`config.mk`:
```
export PLATFORM = ihp-sg13g2
export DESIGN_NAME = div_clk_monitor
export DESIGN_NICKNAME = d
export VERILOG_FILES = /design/src/rtl/div_mon_pkg.sv /design/src/rtl/sync_edge_det.sv /design/src/rtl/div_clk_monitor.sv
export SDC_FILE = /design/constraint.sdc
export NUM_CORES = 1
export LEC_CHECK = 0
export CORE_MARGIN = 30
export CORE_UTILIZATION = 60
export DETAILED_ROUTE_END_ITERATION = 16
export DONT_BUFFER_PORTS = 1
export HOLD_SLACK_MARGIN = 0.03
export PLACE_DENSITY_LB_ADDON = 0.3
export RECOVER_POWER = 25
export SLEW_MARGIN = 20
export SYNTH_ARGS = -nofsm -noshare
export SYNTH_HDL_FRONTEND = slang
export SYNTH_SLANG_ARGS = --single-unit
```
`constraint.sdc`:
```
create_clock -name clk -period 3.5 [get_ports clk]
set_input_delay 0.7 -clock clk [delete_from_list [all_inputs] [get_ports clk]]
set_output_delay 0.7 -clock clk [all_outputs]
set_load 0.05 [all_outputs]
```
`src/rtl/div_mon_pkg.sv`:
```
// Shared types and constants for the divided-clock monitor.
package div_mon_pkg;

    typedef enum logic [1:0] {
        IDLE    = 2'd0,
        MEASURE = 2'd1,
        LOCKED  = 2'd2
    } mon_state_e;

    localparam int SYNC_DEPTH = 2;

endpackage

```
`src/rtl/sync_edge_det.sv`:
```
// Brings the asynchronous divided clock into the clk domain and flags its edges.
module sync_edge_det
    import div_mon_pkg::*;
(
    input  logic clk,
    input  logic rst_n,
    input  logic din,
    output logic rise,
    output logic fall,
    output logic level
);

    logic [SYNC_DEPTH-1:0] sync_p0;
    logic                  last_p1;

    // synchronizer chain, then one extra stage holding the previous level
    always_ff @(posedge clk or negedge rst_n) begin
        if (!rst_n) begin
            sync_p0 <= '0;
            last_p1 <= 1'b0;
        end else begin
            sync_p0 <= {sync_p0[SYNC_DEPTH-2:0], din};
            last_p1 <= sync_p0[SYNC_DEPTH-1];
        end
    end

    assign level = sync_p0[SYNC_DEPTH-1];
    assign rise  = level & ~last_p1;
    assign fall  = ~level & last_p1;

endmodule

```
`src/rtl/div_clk_monitor.sv`:
```
// Measures period and high time of a divided clock and tracks frequency lock.
// Optional duty-cycle qualification is enabled by defining DIV_MON_DUTY_CHECK_EN.
module div_clk_monitor
    import div_mon_pkg::*;
#(
    parameter int CNT_W    = 8,
    parameter int LOCK_CNT = 4
) (
    input  logic             clk,
    input  logic             rst_n,
    input  logic             div_in,
    input  logic [CNT_W-1:0] exp_period,
    input  logic [3:0]       tol,
    input  logic             err_clr,
    output logic [CNT_W-1:0] period,
    output logic [CNT_W-1:0] high_time,
    output logic             period_vld,
    output logic             locked,
    output logic             err
);

    localparam int               RUN_W    = (LOCK_CNT > 1) ? $clog2(LOCK_CNT) : 1;
    localparam logic [RUN_W-1:0] RUN_LAST = RUN_W'(LOCK_CNT - 1);
    localparam logic [CNT_W-1:0] CNT_MAX  = {CNT_W{1'b1}};
    localparam logic [CNT_W-1:0] CNT_ONE  = CNT_W'(1);

    function automatic logic [CNT_W-1:0] sat_inc(input logic [CNT_W-1:0] v);
        return (v == CNT_MAX) ? v : v + 1'b1;
    endfunction

    function automatic logic within_tol(input logic signed [CNT_W+1:0] diff,
                                        input logic [3:0]              t);
        logic signed [CNT_W+1:0] mag;
        mag = diff[CNT_W+1] ? -diff : diff;
        return mag <= $signed((CNT_W+2)'(t));
    endfunction

    logic rise;
    logic fall;
    logic level;

    sync_edge_det u_sync (
        .clk   (clk),
        .rst_n (rst_n),
        .din   (div_in),
        .rise  (rise),
        .fall  (fall),
        .level (level)
    );

    mon_state_e       state;
    logic [CNT_W-1:0] per_cnt;
    logic [CNT_W-1:0] hi_cnt;
    logic             hi_run;
    logic [RUN_W-1:0] good_run;

    logic signed [CNT_W:0] per_diff;
    logic                  good;
    logic                  timeout;

    assign per_diff = $signed({1'b0, per_cnt}) - $signed({1'b0, exp_period});

`ifdef DIV_MON_DUTY_CHECK_EN
    logic signed [CNT_W+1:0] duty_diff;
    assign duty_diff = $signed({1'b0, hi_cnt, 1'b0}) - $signed({2'b00, per_cnt});
`endif

    always_comb begin
        good = within_tol((CNT_W+2)'(per_diff), tol);
`ifdef DIV_MON_DUTY_CHECK_EN
        good = good && within_tol(duty_diff, tol);
`endif
    end

    // A saturated counter means div_in stopped toggling.
    assign timeout = (per_cnt == CNT_MAX) || (hi_run && level && hi_cnt == CNT_MAX);

    always_ff @(posedge clk or negedge rst_n) begin
        if (!rst_n) begin
            state      <= IDLE;
            per_cnt    <= '0;
            hi_cnt     <= '0;
            hi_run     <= 1'b0;
            good_run   <= '0;
            period     <= '0;
            high_time  <= '0;
            period_vld <= 1'b0;
            locked     <= 1'b0;
            err        <= 1'b0;
        end else begin
            period_vld <= 1'b0;
            if (err_clr) begin
                err <= 1'b0;
            end
            case (state)
                IDLE: begin
                    if (rise) begin
                        state    <= MEASURE;
                        per_cnt  <= CNT_ONE;
                        hi_cnt   <= CNT_ONE;
                        hi_run   <= 1'b1;
                        good_run <= '0;
                    end
                end
                default: begin
                    if (rise) begin
                        per_cnt    <= CNT_ONE;
                        hi_cnt     <= CNT_ONE;
                        hi_run     <= 1'b1;
                        period     <= per_cnt;
                        high_time  <= hi_cnt;
                        period_vld <= 1'b1;
                        if (good) begin
                            if (state == MEASURE) begin
                                if (good_run == RUN_LAST) begin
                                    state    <= LOCKED;
                                    locked   <= 1'b1;
                                    good_run <= '0;
                                end else begin
                                    good_run <= good_run + 1'b1;
                                end
                            end
                        end else begin
                            good_run <= '0;
                            if (state == LOCKED) begin
                                state  <= MEASURE;
                                locked <= 1'b0;
                                err    <= 1'b1;
                            end
                        end
                    end else if (timeout) begin
                        state    <= IDLE;
                        locked   <= 1'b0;
                        err      <= 1'b1;
                        per_cnt  <= '0;
                        hi_cnt   <= '0;
                        hi_run   <= 1'b0;
                        good_run <= '0;
                    end else begin
                        per_cnt <= sat_inc(per_cnt);
                        if (fall) begin
                            hi_run <= 1'b0;
                        end else if (hi_run) begin
                            hi_cnt <= sat_inc(hi_cnt);
                        end
                    end
                end
            endcase
        end
    end

endmodule
```
`ihp-sg13g2_excerpts/config.mk`:
```
# Some lines of ihp-sg13g2/config.mk
# A value set with ?= is a default, which the design's own settings replace.
export DONT_USE_CELLS += \
sg13g2_lgcp_1 \
sg13g2_sighold \
sg13g2_slgcp_1 \
sg13g2_dfrbp_2
export MIN_ROUTING_LAYER    ?= Metal2
export MAX_ROUTING_LAYER    ?= Metal5
```
`ihp-sg13g2_excerpts/tech.lef`:
```
# Some lines of ihp-sg13g2/lef/sg13g2_tech.lef
LAYER Metal2
  TYPE ROUTING ;
  DIRECTION VERTICAL ;
  PITCH 0.48 ;
  WIDTH 0.20 ;
END Metal2
LAYER Metal3
  TYPE ROUTING ;
  DIRECTION HORIZONTAL ;
  PITCH 0.42 ;
  WIDTH 0.20 ;
END Metal3
LAYER Metal4
  TYPE ROUTING ;
  DIRECTION VERTICAL ;
  PITCH 0.48 ;
  WIDTH 0.20 ;
END Metal4
LAYER Metal5
  TYPE ROUTING ;
  DIRECTION HORIZONTAL ;
  PITCH 0.42 ;
  WIDTH 0.20 ;
END Metal5
# Some lines of ihp-sg13g2/lef/sg13g2_stdcell.lef
SITE CoreSite
  CLASS CORE ;
  SIZE 0.48 BY 3.78 ;
END CoreSite
```
`ihp-sg13g2_excerpts/setRC.tcl`:
```
# Some lines of ihp-sg13g2/setRC.tcl
# Resistance in kohm and capacitance in pF, per um of wire. Final timing uses extracted values instead.
set_layer_rc -layer Metal2 -resistance 2.53519E-03 -capacitance 1.69121E-04
set_layer_rc -layer Metal3 -resistance 1.54329E-03 -capacitance 1.82832E-04
set_layer_rc -layer Metal4 -resistance 6.31424E-04 -capacitance 1.66454E-04
set_layer_rc -layer Metal5 -resistance 6.84051E-04 -capacitance 8.57431E-05
set_wire_rc -signal -resistance 2.07259E-03 -capacitance 1.73072E-04
set_wire_rc -clock -resistance 2.48603E-03 -capacitance 1.44812E-04
```
`ihp-sg13g2_excerpts/cells.lib`:
```
/* Excerpt of the cell library that the flow read, with its values unchanged. It holds, for a
   selection of cell families, the type with the most instances after synthesis (run 1). It also
   covers part of the worst setup path after synthesis (run 1). Some of that path's arcs have their
   delay table, with only the index points near the path's slews and loads. Of an arc's conditions,
   only those that set its delay on the path are kept. Further tables are examples, with their first
   few index points only. Everything else is left out. */
/* ihp-sg13g2/lib/sg13g2_stdcell_typ_1p20V_25C.lib */
library (sg13g2_stdcell_typ_1p20V_25C) {
  delay_model : table_lookup;
  capacitive_load_unit (1,pf);
  leakage_power_unit : "1pW";
  time_unit : "1ns";
  voltage_unit : "1V";
  nom_temperature : 25;
  nom_voltage : 1.2;
  operating_conditions (sg13g2_stdcell_typ_1p20V_25C) {
    process : 1;
    temperature : 25;
    voltage : 1.2;
  }
  power_lut_template (POWER_7x7ds1) {
    variable_1 : input_transition_time;
    variable_2 : total_output_net_capacitance;
  }
  lu_table_template (TIMING_DELAY_7x7ds1) {
    variable_1 : input_net_transition;
    variable_2 : total_output_net_capacitance;
  }
  power_lut_template (passive_POWER_7x1ds1) {
    variable_1 : input_transition_time;
  }
  cell (sg13g2_a221oi_1) {
    area : 14.5152;
    pin (Y) {
      direction : "output";
      function : "!((A1*A2)+(B1*B2)+C1)";
      max_capacitance : 0.3;
      timing () {
        related_pin : "A2";
        timing_sense : negative_unate;
        timing_type : combinational;
        when : "(A1 * B1 * !B2 * !C1)";
        cell_rise (TIMING_DELAY_7x7ds1) {
          index_1 ("0.0186, 0.0966");
          index_2 ("0.001, 0.0234, 0.039");
          values ( \
            "0.118621, 0.318279, 0.455509", \
            "0.148888, 0.349803, 0.48724" \
          );
        }
      }
    }
    pin (A1) {
      direction : "input";
      capacitance : 0.00296655;
      rise_capacitance : 0.00294125;
      fall_capacitance : 0.00299185;
    }
    pin (A2) {
      direction : "input";
      capacitance : 0.00300247;
      rise_capacitance : 0.00305076;
      fall_capacitance : 0.00295419;
    }
    pin (B1) {
      direction : "input";
      capacitance : 0.00292453;
      rise_capacitance : 0.00291621;
      fall_capacitance : 0.00293285;
    }
    pin (B2) {
      direction : "input";
      capacitance : 0.00302059;
      rise_capacitance : 0.00308525;
      fall_capacitance : 0.00295594;
    }
    pin (C1) {
      direction : "input";
      capacitance : 0.0028559;
      rise_capacitance : 0.00293337;
      fall_capacitance : 0.00277843;
    }
  }
  cell (sg13g2_a22oi_1) {
    area : 10.8486;
    pin (Y) {
      direction : "output";
      function : "!((A1*A2)+(B1*B2))";
      max_capacitance : 0.3;
      timing () {
        related_pin : "A2";
        timing_sense : negative_unate;
        timing_type : combinational;
        when : "(A1 * B1)";
        cell_fall (TIMING_DELAY_7x7ds1) {
          index_1 ("0.0186, 0.0966, 0.174");
          index_2 ("0.001, 0.0234");
          values ( \
            "0.0483823, 0.143352", \
            "0.0785711, 0.180684", \
            "0.0991092, 0.213344" \
          );
        }
      }
    }
    pin (A1) {
      direction : "input";
      capacitance : 0.00310361;
      rise_capacitance : 0.00308057;
      fall_capacitance : 0.00312665;
    }
    pin (A2) {
      direction : "input";
      capacitance : 0.00309569;
      rise_capacitance : 0.00314706;
      fall_capacitance : 0.00304433;
    }
    pin (B1) {
      direction : "input";
      capacitance : 0.00303787;
      rise_capacitance : 0.00317505;
      fall_capacitance : 0.0029007;
    }
    pin (B2) {
      direction : "input";
      capacitance : 0.00301539;
      rise_capacitance : 0.00307879;
      fall_capacitance : 0.002952;
    }
  }
  cell (sg13g2_and3_1) {
    area : 12.7008;
    pin (X) {
      direction : "output";
      function : "(A*B*C)";
      max_capacitance : 0.3;
      timing () {
        related_pin : "A";
        timing_sense : positive_unate;
        timing_type : combinational;
        cell_fall (TIMING_DELAY_7x7ds1) {
          index_1 ("0.0186, 0.0966, 0.174, 0.3294");
          index_2 ("0.001, 0.0234");
          values ( \
            "0.0603311, 0.11736", \
            "0.0950463, 0.153547", \
            "0.117302, 0.177467", \
            "0.148083, 0.212674" \
          );
        }
      }
    }
    pin (A) {
      direction : "input";
      capacitance : 0.00253572;
      rise_capacitance : 0.0025286;
      fall_capacitance : 0.00254283;
    }
    pin (B) {
      direction : "input";
      capacitance : 0.00251441;
      rise_capacitance : 0.00255653;
      fall_capacitance : 0.00247229;
    }
    pin (C) {
      direction : "input";
      capacitance : 0.00252248;
      rise_capacitance : 0.00257661;
      fall_capacitance : 0.00246835;
    }
  }
  cell (sg13g2_buf_4) {
    area : 14.5152;
    pin (X) {
      direction : "output";
      function : "A";
      max_capacitance : 1.2;
      timing () {
        related_pin : "A";
        timing_sense : positive_unate;
        timing_type : combinational;
        cell_rise (TIMING_DELAY_7x7ds1) {
          index_1 ("0.0186, 0.0966, 0.174");
          index_2 ("0.001, 0.0936, 0.156");
          values ( \
            "0.0708627, 0.146472, 0.190494", \
            "0.112562, 0.189354, 0.233147", \
            "0.142069, 0.221334, 0.264958" \
          );
        }
        cell_fall (TIMING_DELAY_7x7ds1) {
          index_1 ("0.0186, 0.0966, 0.174");
          index_2 ("0.001, 0.0936");
          values ( \
            "0.0624446, 0.126646", \
            "0.0998451, 0.165055", \
            "0.124525, 0.191821" \
          );
        }
      }
    }
    pin (A) {
      direction : "input";
      capacitance : 0.00370215;
      rise_capacitance : 0.0038592;
      fall_capacitance : 0.00354511;
    }
  }
  cell (sg13g2_dfrbpq_1) {
    area : 48.9888;
    cell_leakage_power : 510.516;
    pin (Q) {
      direction : "output";
      function : "IQ";
      max_capacitance : 0.3;
    }
    pin (CLK) {
      direction : "input";
      capacitance : 0.00276968;
      rise_capacitance : 0.00296935;
      fall_capacitance : 0.00253673;
      internal_power () {
        rise_power (passive_POWER_7x1ds1) {
          index_1 ("0.0186, 0.0966");
          values ( \
            "0.0110468, 0.0106605" \
          );
        }
      }
    }
    pin (D) {
      direction : "input";
      capacitance : 0.00141962;
      rise_capacitance : 0.00140953;
      fall_capacitance : 0.00142972;
    }
    pin (RESET_B) {
      direction : "input";
      capacitance : 0.00508666;
      rise_capacitance : 0.00509659;
      fall_capacitance : 0.00507838;
    }
    ff (IQ,IQN) {
      clear : "RESET_B'";
      clocked_on : "CLK";
      next_state : "D";
    }
  }
  cell (sg13g2_nand2_1) {
    area : 7.2576;
    cell_leakage_power : 81.2456;
    pin (Y) {
      direction : "output";
      function : "!(A*B)";
      max_capacitance : 0.3;
    }
    pin (A) {
      direction : "input";
      capacitance : 0.00288593;
      rise_capacitance : 0.00292764;
      fall_capacitance : 0.00284422;
    }
    pin (B) {
      direction : "input";
      capacitance : 0.00297812;
      rise_capacitance : 0.00309603;
      fall_capacitance : 0.0028602;
    }
  }
  cell (sg13g2_nand2b_1) {
    area : 9.072;
    pin (Y) {
      direction : "output";
      function : "!(!A_N*B)";
      max_capacitance : 0.3;
      timing () {
        related_pin : "A_N";
        timing_sense : positive_unate;
        timing_type : combinational;
        cell_fall (TIMING_DELAY_7x7ds1) {
          index_1 ("0.0186, 0.0966, 0.174");
          index_2 ("0.001, 0.0234");
          values ( \
            "0.0626503, 0.158686", \
            "0.0948581, 0.191487", \
            "0.11484, 0.211766" \
          );
        }
      }
    }
    pin (A_N) {
      direction : "input";
      capacitance : 0.00224218;
      rise_capacitance : 0.0022721;
      fall_capacitance : 0.00221226;
    }
    pin (B) {
      direction : "input";
      capacitance : 0.00302537;
      rise_capacitance : 0.00314371;
      fall_capacitance : 0.00290704;
    }
  }
  cell (sg13g2_o21ai_1) {
    area : 9.072;
    cell_leakage_power : 126.64;
    pin (Y) {
      direction : "output";
      function : "!((A1+A2)*B1)";
      max_capacitance : 0.3;
      timing () {
        related_pin : "A1";
        timing_sense : negative_unate;
        timing_type : combinational;
        cell_fall (TIMING_DELAY_7x7ds1) {
          index_1 ("0.0186, 0.0966");
          index_2 ("0.001, 0.0234, 0.039");
          values ( \
            "0.0463427, 0.141384, 0.206096", \
            "0.0732122, 0.176555, 0.241735" \
          );
        }
      }
      internal_power () {
        related_pin : "B1";
        rise_power (POWER_7x7ds1) {
          index_1 ("0.0186, 0.0966");
          index_2 ("0.001, 0.0234");
          values ( \
            "0.00172614, 0.00224959", \
            "0.00156982, 0.00200902" \
          );
        }
      }
    }
    pin (A1) {
      direction : "input";
      capacitance : 0.00337155;
      rise_capacitance : 0.00346418;
      fall_capacitance : 0.00327892;
    }
    pin (A2) {
      direction : "input";
      capacitance : 0.0033406;
      rise_capacitance : 0.00352754;
      fall_capacitance : 0.00315366;
    }
    pin (B1) {
      direction : "input";
      capacitance : 0.00320963;
      rise_capacitance : 0.00329962;
      fall_capacitance : 0.00311964;
    }
  }
}
```
# ---- Use of the excerpt's cells after synthesis (run 1)
# cell_type count area_um2
set synth_cells_by_type {}
lappend synth_cells_by_type {dfrbpq_1 43 2106.5}
lappend synth_cells_by_type {o21ai_1 40 362.9}
lappend synth_cells_by_type {nand2_1 35 254.0}
lappend synth_cells_by_type {nand2b_1 17 154.2}
lappend synth_cells_by_type {a221oi_1 9 130.6}
lappend synth_cells_by_type {a22oi_1 8 86.8}
lappend synth_cells_by_type {and3_1 7 88.9}
lappend synth_cells_by_type {buf_4 4 58.1}
lappend synth_cells_by_type {{types not in the excerpt (24)} 182 1912.4}
lappend synth_cells_by_type {total 345 5154.4}

# ---- Cell delays on the worst setup path before layout (run 1)
# No wires, ideal clock.
dict set report synth_launch {
  path_kind {in2reg}
  input_arrival_ns 0.7000
}
# cell_type pins edges input_transition_ns load_pF cell_delay_ns
set synth_path_arcs {}
lappend synth_path_arcs {nand2b_1 {A_N to Y} {fall to fall} 0.0000 0.0091 0.0896}
lappend synth_path_arcs {a221oi_1 {B1 to Y} {fall to rise} 0.0692 0.0039 0.1386}
lappend synth_path_arcs {buf_4 {A to X} {rise to rise} 0.1188 0.0232 0.1396}
lappend synth_path_arcs {o21ai_1 {A1 to Y} {rise to fall} 0.0442 0.0093 0.0914}
lappend synth_path_arcs {buf_4 {A to X} {fall to fall} 0.0771 0.0311 0.1116}
lappend synth_path_arcs {a221oi_1 {A2 to Y} {fall to rise} 0.0399 0.0022 0.1381}
lappend synth_path_arcs {nand3b_1 {A_N to Y} {rise to rise} 0.0996 0.0032 0.0954}
lappend synth_path_arcs {a22oi_1 {A2 to Y} {rise to fall} 0.0452 0.0027 0.0662}
lappend synth_path_arcs {a21o_1 {A1 to X} {fall to fall} 0.0623 0.0030 0.1146}
lappend synth_path_arcs {a22oi_1 {A2 to Y} {fall to rise} 0.0279 0.0039 0.0817}
lappend synth_path_arcs {buf_4 {A to X} {rise to rise} 0.0764 0.0253 0.1218}
lappend synth_path_arcs {nand4_1 {B to Y} {rise to fall} 0.0442 0.0056 0.1162}
lappend synth_path_arcs {and3_1 {A to X} {fall to fall} 0.1006 0.0014 0.0973}
dict set report synth_path_end {
  arrival_ns 2.1022
  required_time_ns 3.3825
  slack_ns 1.2803
}

==> impl_metrics.csv, run 1 <==
group,metric,value,unit
clock_network,cts_buffers,9,
global_route,grt_max_degree,44,
synthesis,synth_ff_type,"dfrbpq_1",
clock_network,clkLatencyLatePin,0.22,ns
setup_path,critPathArrivalTime,2.82,ns
global_route,grt_pass1_vias,2309,
synthesis,postSynthAreaPerCell,14.9,µm²
synthesis,synth_cell_type_count,32,
routing,vias,2535,
timing,grt_setup_unrepaired,"no",
floorplan,rows,24,
routing,drtIter0Drc,193,
floorplan,die-area,23300,µm²
placement,port_buffers,0,
synthesis,ys_seq_elements,43,
timing,setup_violations,0,
layout,nets,370,
pwr,powerDensity,266,nW/µm²
routing,routed_wl,9300,µm
setup_path,path_max_fanout,8,
synthesis,netlist.area_leader.share,40.9,%
timing,finalSetupTns,0,ns
layout,area_growth_syn_to_layout,1.37,%
placement,dpl.hpwl,7270,µm
synthesis,synthesis.nets,361,
synthesis,synthTopCellsByArea,"dfrbpq_1, o21ai_1, mux2_1",
setup_path,cp_data_required_time,3.60,ns
synthesis,ys_warn_count,1,
setup_path,cpMaxStageDelayCell,"a221oi_1",
global_route,grt_pass1_wl,14600,µm
synthesis,synthCells,345,
status,status,"complete, no violations",
clock_network,cts_tree,"done",
clock_network,cts_num_sinks,43,
timing,fin_crit,2.72,ns
global_route,grt_use_metal2,14.6,%
setup_path,crit_type,"in2reg",
setup_path,worst_setup_path_start_kind,"input port",
placement,place_inst,343,
layout,num_antenna_cells,0,
timing,worst_pin_slew,0.483,ns
run,maxCapViolCount,0,
timing,min_period_over_period,77.7,%
routing,ant_nets,0,
global_route,globalRoutemetal4Util,0,%
setup_path,crit_path_end_kind,"flip-flop",
floorplan,tap_cells,0,
routing,wire_per_inst,26.1,µm
clock_network,cts_resized,0,
routing,first_pass_iters,4,
global_route,top_usage_layer,"Metal2",
clock_network,clockRootBuffer,"buf_4",
timing,hold_slack,0.198,ns
floorplan,core,8360,µm²
clock_network,clkTransAtPathRegs,0.04,ns
floorplan,die_x,153,µm
pwr,ir_drop,1910,µV
setup_path,slowest_delay,0.42,ns
global_route,grt_usage,5.25,%
floorplan,fp.dieH,153,µm
layout,drive_gt1_share,3.64,%
synthesis,syn_area,5150,µm²
routing,viasPerCell,7.10,
layout,final_cell_count_no_fill,357,
global_route,overflow,0,
timing,final-hold-violation-count,0,
worst_hold_path,hp-class,"reg2reg",
clock_network,cts_setup_buffers,0,
clock_network,htree_levels,3,
floorplan,start_util,61.7,%
synthesis,yosys.area.top_type,"dfrbpq_1",
routing,drc,0,
clock_network,cts_hold_buf,0,
timing,slew_viol_final,0,
global_route,grt_util_metal3,7.28,%
clock_network,cts_buffer_depth,2,
placement,globalplace.congestion,0.501,
timing,drv_fanout,0,
setup_path,crit_path_cell_trace,"nand2b_1, a221oi_1, o21ai_1, buf_1, a221oi_1, nand3b_1, a22oi_1, a21o_1, a22oi_1, nand4_1, a21oi_1",
timing,fmax,368,MHz
global_route,grt_antenna_before_repair,0,
pwr,leakage,216,nW
timing,slew_headroom,80.8,%
floorplan,ios,35,
timing,finalClockSkew,0.00521,ns
synthesis,synth.yosys.seq_area_share,40.9,%
stage by stage:
step | setup WS [ns] | util, % | power (mW) | cell area (µm²)
after floorplan | 1.28 | - | 1.14 | 5150
after global placement | 0.748 | 60.6 | 1.19 | 5070
after detailed placement | 0.592 | 60.6 | 1.19 | 5070
after CTS | 0.828 | 62.5 | 1.40 | 5230
after global routing | 0.698 | 62.5 | 1.45 | 5230
final | 0.780 | 62.5 | 1.39 | 5230
sequential cells by signal (all words and copies together) (netlist names):
signal,count
per_cnt,8
high_time,8
state,2
hi_run,1
locked,1
hi_cnt,8
u_sync.sync_p0,2
err,1
u_sync.last_p1,1
period,8
period_vld,1
good_run,2
worst max-delay path, delay by kind of cell:
family	cells	cell delay (ns)
compound gates	7	1.50
simple gates	3	0.43
buf+inv	1	0.19
worst paths after layout:
path	startpoint	to	depth (start not counted)	slack, ns
min in group asynchronous	rst_n	u_sync.sync_p0[0]$_DFF_PN0_	0	0.58
setup / recovery	exp_period[1]	locked$_DFFE_PN0P_	11	0.78
max in group asynchronous	rst_n	per_cnt[1]$_DFFE_PN0P_	0	2.89
setup reg to reg	per_cnt[2]$_DFFE_PN0P_	locked$_DFFE_PN0P_	11	1.01
hold / removal	u_sync.sync_p0[0]$_DFF_PN0_	u_sync.sync_p0[1]$_DFF_PN0_	0	0.20
hold reg to reg	u_sync.sync_p0[0]$_DFF_PN0_	u_sync.sync_p0[1]$_DFF_PN0_	0	0.20
synth_stat cells (2+ instances only):
library cell,n
inv_1,12
xor2_1,5
or2_1,6
nand2b_1,17
nand2_1,35
o21ai_1,40
a221oi_1,9
and4_1,2
and2_1,8
a21o_1,7
mux2_1,17
xnor2_1,3
buf_2,6
buf_8,2
buf_1,3
a21oi_2,2
nand3_1,22
dfrbpq_1,43
and3_1,7
a22oi_1,8
buf_4,4
nand4_1,12
nor3_1,14
or3_1,2
nor4_1,5
a21oi_1,22
nor2_1,17
nand3b_1,2
nor2b_1,10
metal layers:
metal   wire length [µm]  vias to the layer above
Metal3              3740                       87
Metal5                 0                        -
Metal4               380                        0
Metal1                 -                     1304
Metal2              5180                     1144
cell type report:
| class | count | area [µm²] |
|---|---|---|
| sequential | 43 | 2110 |
| inverter | 12 | 65.3 |
| multi-input combinational | 275 | 2800 |
| fill | 446 | 3140 |
| timing repair buffer | 13 | 94.3 |
| clock inverter | 5 | 27.2 |
| clock buffer | 9 | 131 |
cell families after synthesis:
logic type | synth area share [%]
AOI/OAI and AO/OA | 17.4
xor gates and xnor gates | 2.25
buffers and inverters | 4.79
DFF | 40.9
muxes | 5.98
and+or+nand+nor | 28.7
placed cells by master, fill, tap and decap left out:
cell type and instances:
or4_1 1, nor4_1 5, a21oi_1 22, nor3_1 14, inv_1 17, nand2b_1 17
nor2b_1 10, nand2_1 35, nor4_2 1, buf_1 13, xor2_1 5, nand3_1 22
mux2_1 17, xnor2_1 3, nor2b_2 1, and3_1 7, nor2_1 17, or2_1 6
a22oi_1 8, nand4_1 12, a21oi_2 2, and4_1 2, dfrbpq_1 43, o21ai_1 40
a21o_1 7, and2_1 8, buf_4 9, nand3b_1 2, or3_1 2, a221oi_1 9
where the power goes:
group | internal [mW] | total [mW] | switching (mW)
Combinational | 0.114 | 0.260 | 0.146
Sequential | 0.788 | 0.927 | 0.139
Clock | 0.0987 | 0.204 | 0.105
Power figures use the tool's default switching activity.
==> run 2: changes to the inputs <==
Settings changed: ABC_AREA set to 1, CORE_UTILIZATION 60 to 56.
Clock period 3.5 ns to 2.5 ns, I/O delays scaled along.
==> impl_metrics.csv, run 2 <==
group,metric,value,unit
global_route,grt_antenna_before_repair,0,
timing,setup_violations,0,
timing,min_period_over_period,79.3,%
layout,finalInstanceArea,4440,µm²
timing,grt_setup_unrepaired,"no",
global_route,grt_pass1_wl,10700,µm
routing,drc,0,
timing,finalClockSkew,0.00454,ns
clock_network,cts_tree,"done",
setup_path,rr_worst_depth,23,
floorplan,ios,35,
synthesis,synth.yosys.seq_area_share,49.2,%
layout,nets,310,
global_route,grt_usage,4.35,%
setup_path,cp_data_required_time,2.60,ns
timing,slew_headroom,81.0,%
setup_path,path_max_fanout,7,
clock_network,clockRootBuffer,"buf_4",
worst_hold_path,min_path_cells,0,
layout,final_common_cell,"dfrbpq_1",
synthesis,synthCells,283,
pwr,finalPower,2.26,mW
layout,num_antenna_cells,0,
synthesis,yosys.area.top_type,"dfrbpq_1",
run,maxCapViolCount,0,
global_route,overflow,0,
clock_network,cts_buffers,9,
timing,drv_fanout,0,
pwr,leakage,213,nW
placement,dpl.hpwl,5240,µm
setup_path,critPathArrivalTime,2.08,ns
placement,globalplace.congestion,0.487,
floorplan,rows,23,
clock_network,cts_hold_buf,0,
layout,seqCellArea,2110,µm²
floorplan,die_x,147,µm
floorplan,tap_cells,0,
clock_network,cts_buffer_depth,2,
timing,worst_pin_slew,0.477,ns
clock_network,clkLatencyLatePin,0.22,ns
layout,final_cell_mix,"dfrbpq_1, inv_1, nor2_1",
layout,drive_gt1_share,15.5,%
floorplan,core,7550,µm²
clock_network,clkTransAtPathRegs,0.04,ns
clock_network,cts_resized,0,
floorplan,start_util,56.7,%
setup_path,worst_setup_path_start_kind,"flip-flop",
timing,finalSetupTns,0,ns
placement,place_area,4280,µm²
synthesis,synthTopCellsByArea,"dfrbpq_1, nor2_1, nand2_1",
synthesis,netlist.area_leader.share,49.2,%
global_route,grt_pass1_vias,1735,
timing,fmax,504,MHz
timing,slew_viol_final,0,
synthesis,syn_area,4280,µm²
floorplan,fp.dieH,147,µm
synthesis,ys_warn_count,1,
synthesis,synthesis.nets,299,
pwr,ir_drop,3540,µV
routing,wire_per_inst,22.7,µm
clock_network,cts_setup_buffers,0,
layout,fin_util,58.8,%
clock_network,cts_num_sinks,43,
synthesis,synth_cell_type_count,26,
synthesis,postSynthAreaPerCell,15.1,µm²
routing,ant_nets,0,
setup_path,crit_type,"reg2reg",
placement,dp_slack,0.285,ns
timing,fin_crit,1.98,ns
routing,first_pass_iters,4,
floorplan,die-area,21700,µm²
synthesis,netlist_top_cells_count,"dfrbpq_1, inv_1, nor2_1",
synthesis,yosysMostFrequentCell,"dfrbpq_1",
routing,routed_wl,6740,µm
setup_path,crit_path_end_kind,"flip-flop",
routing,viasPerCell,5.85,
global_route,grt_max_degree,44,
worst_hold_path,hp-class,"reg2reg",
routing,vias,1738,
clock_network,htree_levels,3,
layout,fillers,417,
timing,setup_ws,0.516,ns
synthesis,synth_ff_type,"dfrbpq_1",
pwr,powerDensity,510,nW/µm²
status,status,"complete, no violations",
layout,multiInputGateArea,1940,µm²
timing,final-hold-violation-count,0,
synthesis,ys_seq_elements,43,
routing,drtIter0Drc,55,
layout,area_growth_syn_to_layout,3.69,%
placement,port_buffers,0,
[run 2: cell types whose count changed after synthesis, sizes merged, moves of 10 or more]
cell / previous run / this run
buf: 15 / 3
o21ai: 40 / 12
nand2: 35 / 45
mux2: 17 / 6
nor2: 17 / 42
nand3: 22 / 12
inv: 12 / 38
[run 2: report_power, final]
part           internal (mW)  switching (mW)  total, mW
registers               1.18           0.294       1.47
clock network          0.138           0.150      0.288
logic                  0.213           0.288      0.502
total                   1.53           0.732       2.26
[run 2: layer usage]
layer | up-vias | routed length [µm] | track usage, %
Metal1 | 967 | - | -
Metal2 | 753 | 3870 | 11.3
Metal3 | 18 | 2770 | 6.59
Metal4 | 0 | 91 | 0
Metal5 | - | 0 | 0
[run 2: cells by family (layout without fill, tap and decap cells)]
| kind of cell | count (synthesis) | count (layout) | synth area share (%) |
|---|---|---|---|
| and+or+nand+nor | 135 | 135 | 27.9 |
| AOI/OAI and AO/OA | 43 | 43 | 9.75 |
| DFF | 43 | 43 | 49.2 |
| buffers and inverters | 41 | 55 | 5.47 |
| xor gates and xnor gates | 15 | 15 | 5.09 |
| muxes | 6 | 6 | 2.59 |
[run 2: stage by stage]
step,hold slack (ns),cells
floorplan,0.184,283
global placement,0.185,283
detailed placement,0.187,283
CTS,0.196,297
global route,0.198,297
finish,0.194,297
[run 2: worst max-delay path, stage by stage, from the launching register on]
cell	delay [ns]
dfrbpq_1	0.27
nor2_2	0.08
o21ai_1	0.14
nand2_1	0.09
nand2_2	0.05
nand2_2	0.05
nand2_2	0.04
nand2_2	0.05
nand2_2	0.05
nand2_2	0.05
nand2_2	0.05
nand2_2	0.05
nand2_2	0.05
nand2_2	0.08
nand2_2	0.05
nor2_2	0.04
xnor2_1	0.12
nor2_1	0.09
nor2_2	0.04
nand2_2	0.06
nand3_1	0.12
nor2b_2	0.10
o21ai_1	0.07
o21ai_1	0.08
[run 2: path summary, 6_finish.rpt]
| check | slack [ns] | to | from |
|---|---|---|---|
| setup / recovery | 0.52 | good_run[1]$_DFFE_PN0P_ | per_cnt[0]$_DFFE_PN0P_ |
| hold / removal | 0.19 | u_sync.sync_p0[1]$_DFF_PN0_ | u_sync.sync_p0[0]$_DFF_PN0_ |
| setup reg to reg | 0.52 | good_run[1]$_DFFE_PN0P_ | per_cnt[0]$_DFFE_PN0P_ |
| hold reg to reg | 0.19 | u_sync.sync_p0[1]$_DFF_PN0_ | u_sync.sync_p0[0]$_DFF_PN0_ |
| max in group asynchronous | 2.09 | per_cnt[5]$_DFFE_PN0P_ | rst_n |
| min in group asynchronous | 0.37 | state[1]$_DFFE_PN0P_ | rst_n |
[run 2: cell type report]
type	instances	area share [%]
Inverter	38	4.78
Sequential cell	43	47.5
Timing Repair Buffer	3	0.491
Clock inverter	5	0.613
Multi-Input combinational cell	199	43.7
Clock buffer	9	2.94
==> run 3: changes to the inputs <==
Clock period 2.5 ns to 1.8 ns, I/O delays scaled along.
==> impl_metrics.csv, run 3 (synthesized netlist as in run 2, its figures left out) <==
group,metric,value,unit
clock_network,cts_num_sinks,43,
layout,nets,353,
setup_path,worst_setup_path_start_kind,"flip-flop",
clock_network,clkLatencyLatePin,0.23,ns
layout,area_growth_syn_to_layout,12.7,%
floorplan,ios,35,
pwr,power_switching,1.09,mW
timing,worst_pin_slew,0.309,ns
routing,viasPerCell,5.66,
global_route,top_usage_layer,"Metal2",
timing,slew_headroom,87.7,%
routing,ant_nets,0,
floorplan,core,7550,µm²
floorplan,rows,23,
global_route,grt_max_degree,44,
routing,vias,1926,
global_route,grt_util_metal3,6.65,%
setup_path,crit_path_end_kind,"flip-flop",
clock_network,cts_buffers,9,
pwr,p_int,2.24,mW
timing,finalSetupTns,-0.841,ns
timing,fin_crit,1.97,ns
timing,min_period_over_period,110,%
setup_path,reg2reg_slack,-0.17,ns
pwr,p_comb_share,26.9,%
layout,final_cell_count_no_fill,340,
pwr,finalPower,3.33,mW
pwr,clockPowerShare,12.1,%
routing,drtIter0Drc,114,
worst_hold_path,min_path_cells,0,
status,violations,"setup timing",
floorplan,tap_cells,0,
global_route,grt_use_metal2,12.9,%
pwr,leakage,194,nW
worst_hold_path,min_to,"u_sync.sync_p0[0]$_DFF_PN0_",
pwr,p_sw_share,32.6,%
clock_network,htree_levels,3,
setup_path,rr_worst_depth,26,
placement,port_buffers,0,
pwr,ir_drop,4600,µV
timing,finalClockSkew,0.00370,ns
routing,drc,0,
run,maxCapViolCount,0,
global_route,grt_usage,4.71,%
setup_path,cp_data_required_time,1.92,ns
placement,globalplace.congestion,0.490,
routing,wire_per_inst,22.0,µm
worst_hold_path,hold_path.startpoint,"div_in",
floorplan,fp.dieH,147,µm
pwr,powerDensity,690,nW/µm²
global_route,grt_pass1_wl,11500,µm
status,status,"complete, but fails checks",
global_route,grt_pass1_vias,1850,
floorplan,start_util,56.7,%
layout,final_common_cell,"dfrbpq_1",
timing,fmax,507,MHz
floorplan,die_x,147,µm
timing,drv_fanout,0,
setup_path,reg2reg_to,"state[0]$_DFFE_PN0P_",
setup_path,path_max_fanout,5,
layout,finalInstanceArea,4820,µm²
timing,setup_violations,6,
placement,place_area,4530,µm²
worst_hold_path,hp-class,"in2reg",
floorplan,die-area,21700,µm²
clock_network,cts_hold_buf,0,
clock_network,cts_buffer_depth,2,
setup_path,crit_type,"reg2reg",
routing,first_pass_iters,4,
timing,setup_ws,-0.173,ns
placement,dpl.hpwl,5660,µm
clock_network,clockRootBuffer,"buf_4",
routing,routed_wl,7480,µm
timing,slew_viol_final,0,
setup_path,rr_startpoint,"per_cnt[1]$_DFFE_PN0P_",
pwr,p_seq_share,61.0,%
global_route,overflow,0,
placement,place_inst,313,
layout,final_cell_mix,"dfrbpq_1, buf_1, inv_1",
global_route,globalRoutemetal4Util,0,%
layout,num_antenna_cells,0,
timing,grt_setup_unrepaired,"yes",
layout,drive_gt1_share,17.9,%
global_route,grt_antenna_before_repair,0,
setup_path,critPathArrivalTime,2.09,ns
timing,final-hold-violation-count,0,
clock_network,cts_tree,"done",
clock_network,clkTransAtPathRegs,0.04,ns
-- run 3: cell types whose count changed in the layout (fill, tap and decap cells not counted), moves of 2 or more --
cell / before / now
nand2_2: 17 / 21
nand2_1: 28 / 24
inv_8: 0 / 2
buf_2: 0 / 4
nor2_1: 31 / 29
nor2_2: 11 / 13
buf_1: 3 / 41
-- run 3: worst max-delay path by stage --
| stage | startpoint | end | slack, ns | depth (start not counted) |
|---|---|---|---|---|
| floorplan | exp_period[1] | state[1]$_DFFE_PN0P_ | -0.08 | 26 |
| global placement | exp_period[1] | good_run[1]$_DFFE_PN0P_ | -0.18 | 23 |
| detailed placement | exp_period[1] | state[0]$_DFFE_PN0P_ | -0.26 | 26 |
| CTS | per_cnt[1]$_DFFE_PN0P_ | state[0]$_DFFE_PN0P_ | -0.06 | 25 |
| global route | per_cnt[1]$_DFFE_PN0P_ | state[1]$_DFFE_PN0P_ | -0.34 | 25 |
| finish | per_cnt[1]$_DFFE_PN0P_ | state[0]$_DFFE_PN0P_ | -0.17 | 26 |
-- run 3: worst max-delay path: stages (launching register included) --
cell and delay (ns):
dfrbpq_2 0.21, nor2_2 0.04, o21ai_1 0.13, nand2_1 0.10, nand2_2 0.05, nand2_2 0.05
nand2_2 0.04, nand2_2 0.05, nand2_2 0.05, nand2_2 0.05, nand2_2 0.05, nand2_2 0.05
nand2_2 0.05, nand2_2 0.08, nand2_2 0.05, nor2_2 0.04, xnor2_1 0.12, nor2_1 0.09
nor2_2 0.04, nand2_2 0.05, buf_2 0.10, nand3_1 0.11, nor2b_1 0.10, nor2b_2 0.05
nand2_2 0.05, nand2_2 0.06, nand2_2 0.03
-- run 3: layer usage --
metal   routed length (µm)  up-vias
Metal5                   0        -
Metal4                 104        0
Metal3                2990       27
Metal2                4390      839
Metal1                   -     1060
-- run 3: repair_timing --
item / 4_1_cts / 5_1_grt
cloned: 0 / 0
pin swaps: 9 / 8
resized for setup: 3 / 8
setup endpoints to repair: 6 / 20
setup buffers: 6 / 7
-- run 3: final cells by class --
cell class                 count  area [µm²]
multi-input combinational    199        1970
clock buffer                   9         131
fill                         395        2730
sequential                    43        2110
timing repair buffer          46         348
clock inverter                 5        27.2
inverter                      38         236
-- run 3: stage by stage --
stage | setup WS [ns] | utilization, % | hold slack (ns)
after global routing | -0.340 | 63.9 | 0.124
after global placement | -0.176 | 60.0 | 0.185
final | -0.173 | 63.9 | 0.153
after floorplan | -0.0778 | - | 0.184
after CTS | -0.0607 | 62.7 | 0.143
after detailed placement | -0.262 | 60.0 | 0.189
-- run 3: power groups by stage --
stage               Clock (mW)  Combinational, mW  Sequential [mW]
floorplan                    0              0.595             2.01
global placement             0              0.798             2.06
detailed placement           0              0.824             2.06
CTS                      0.413              0.852             2.05
global route             0.447              0.999             2.06
finish                   0.402              0.897             2.03
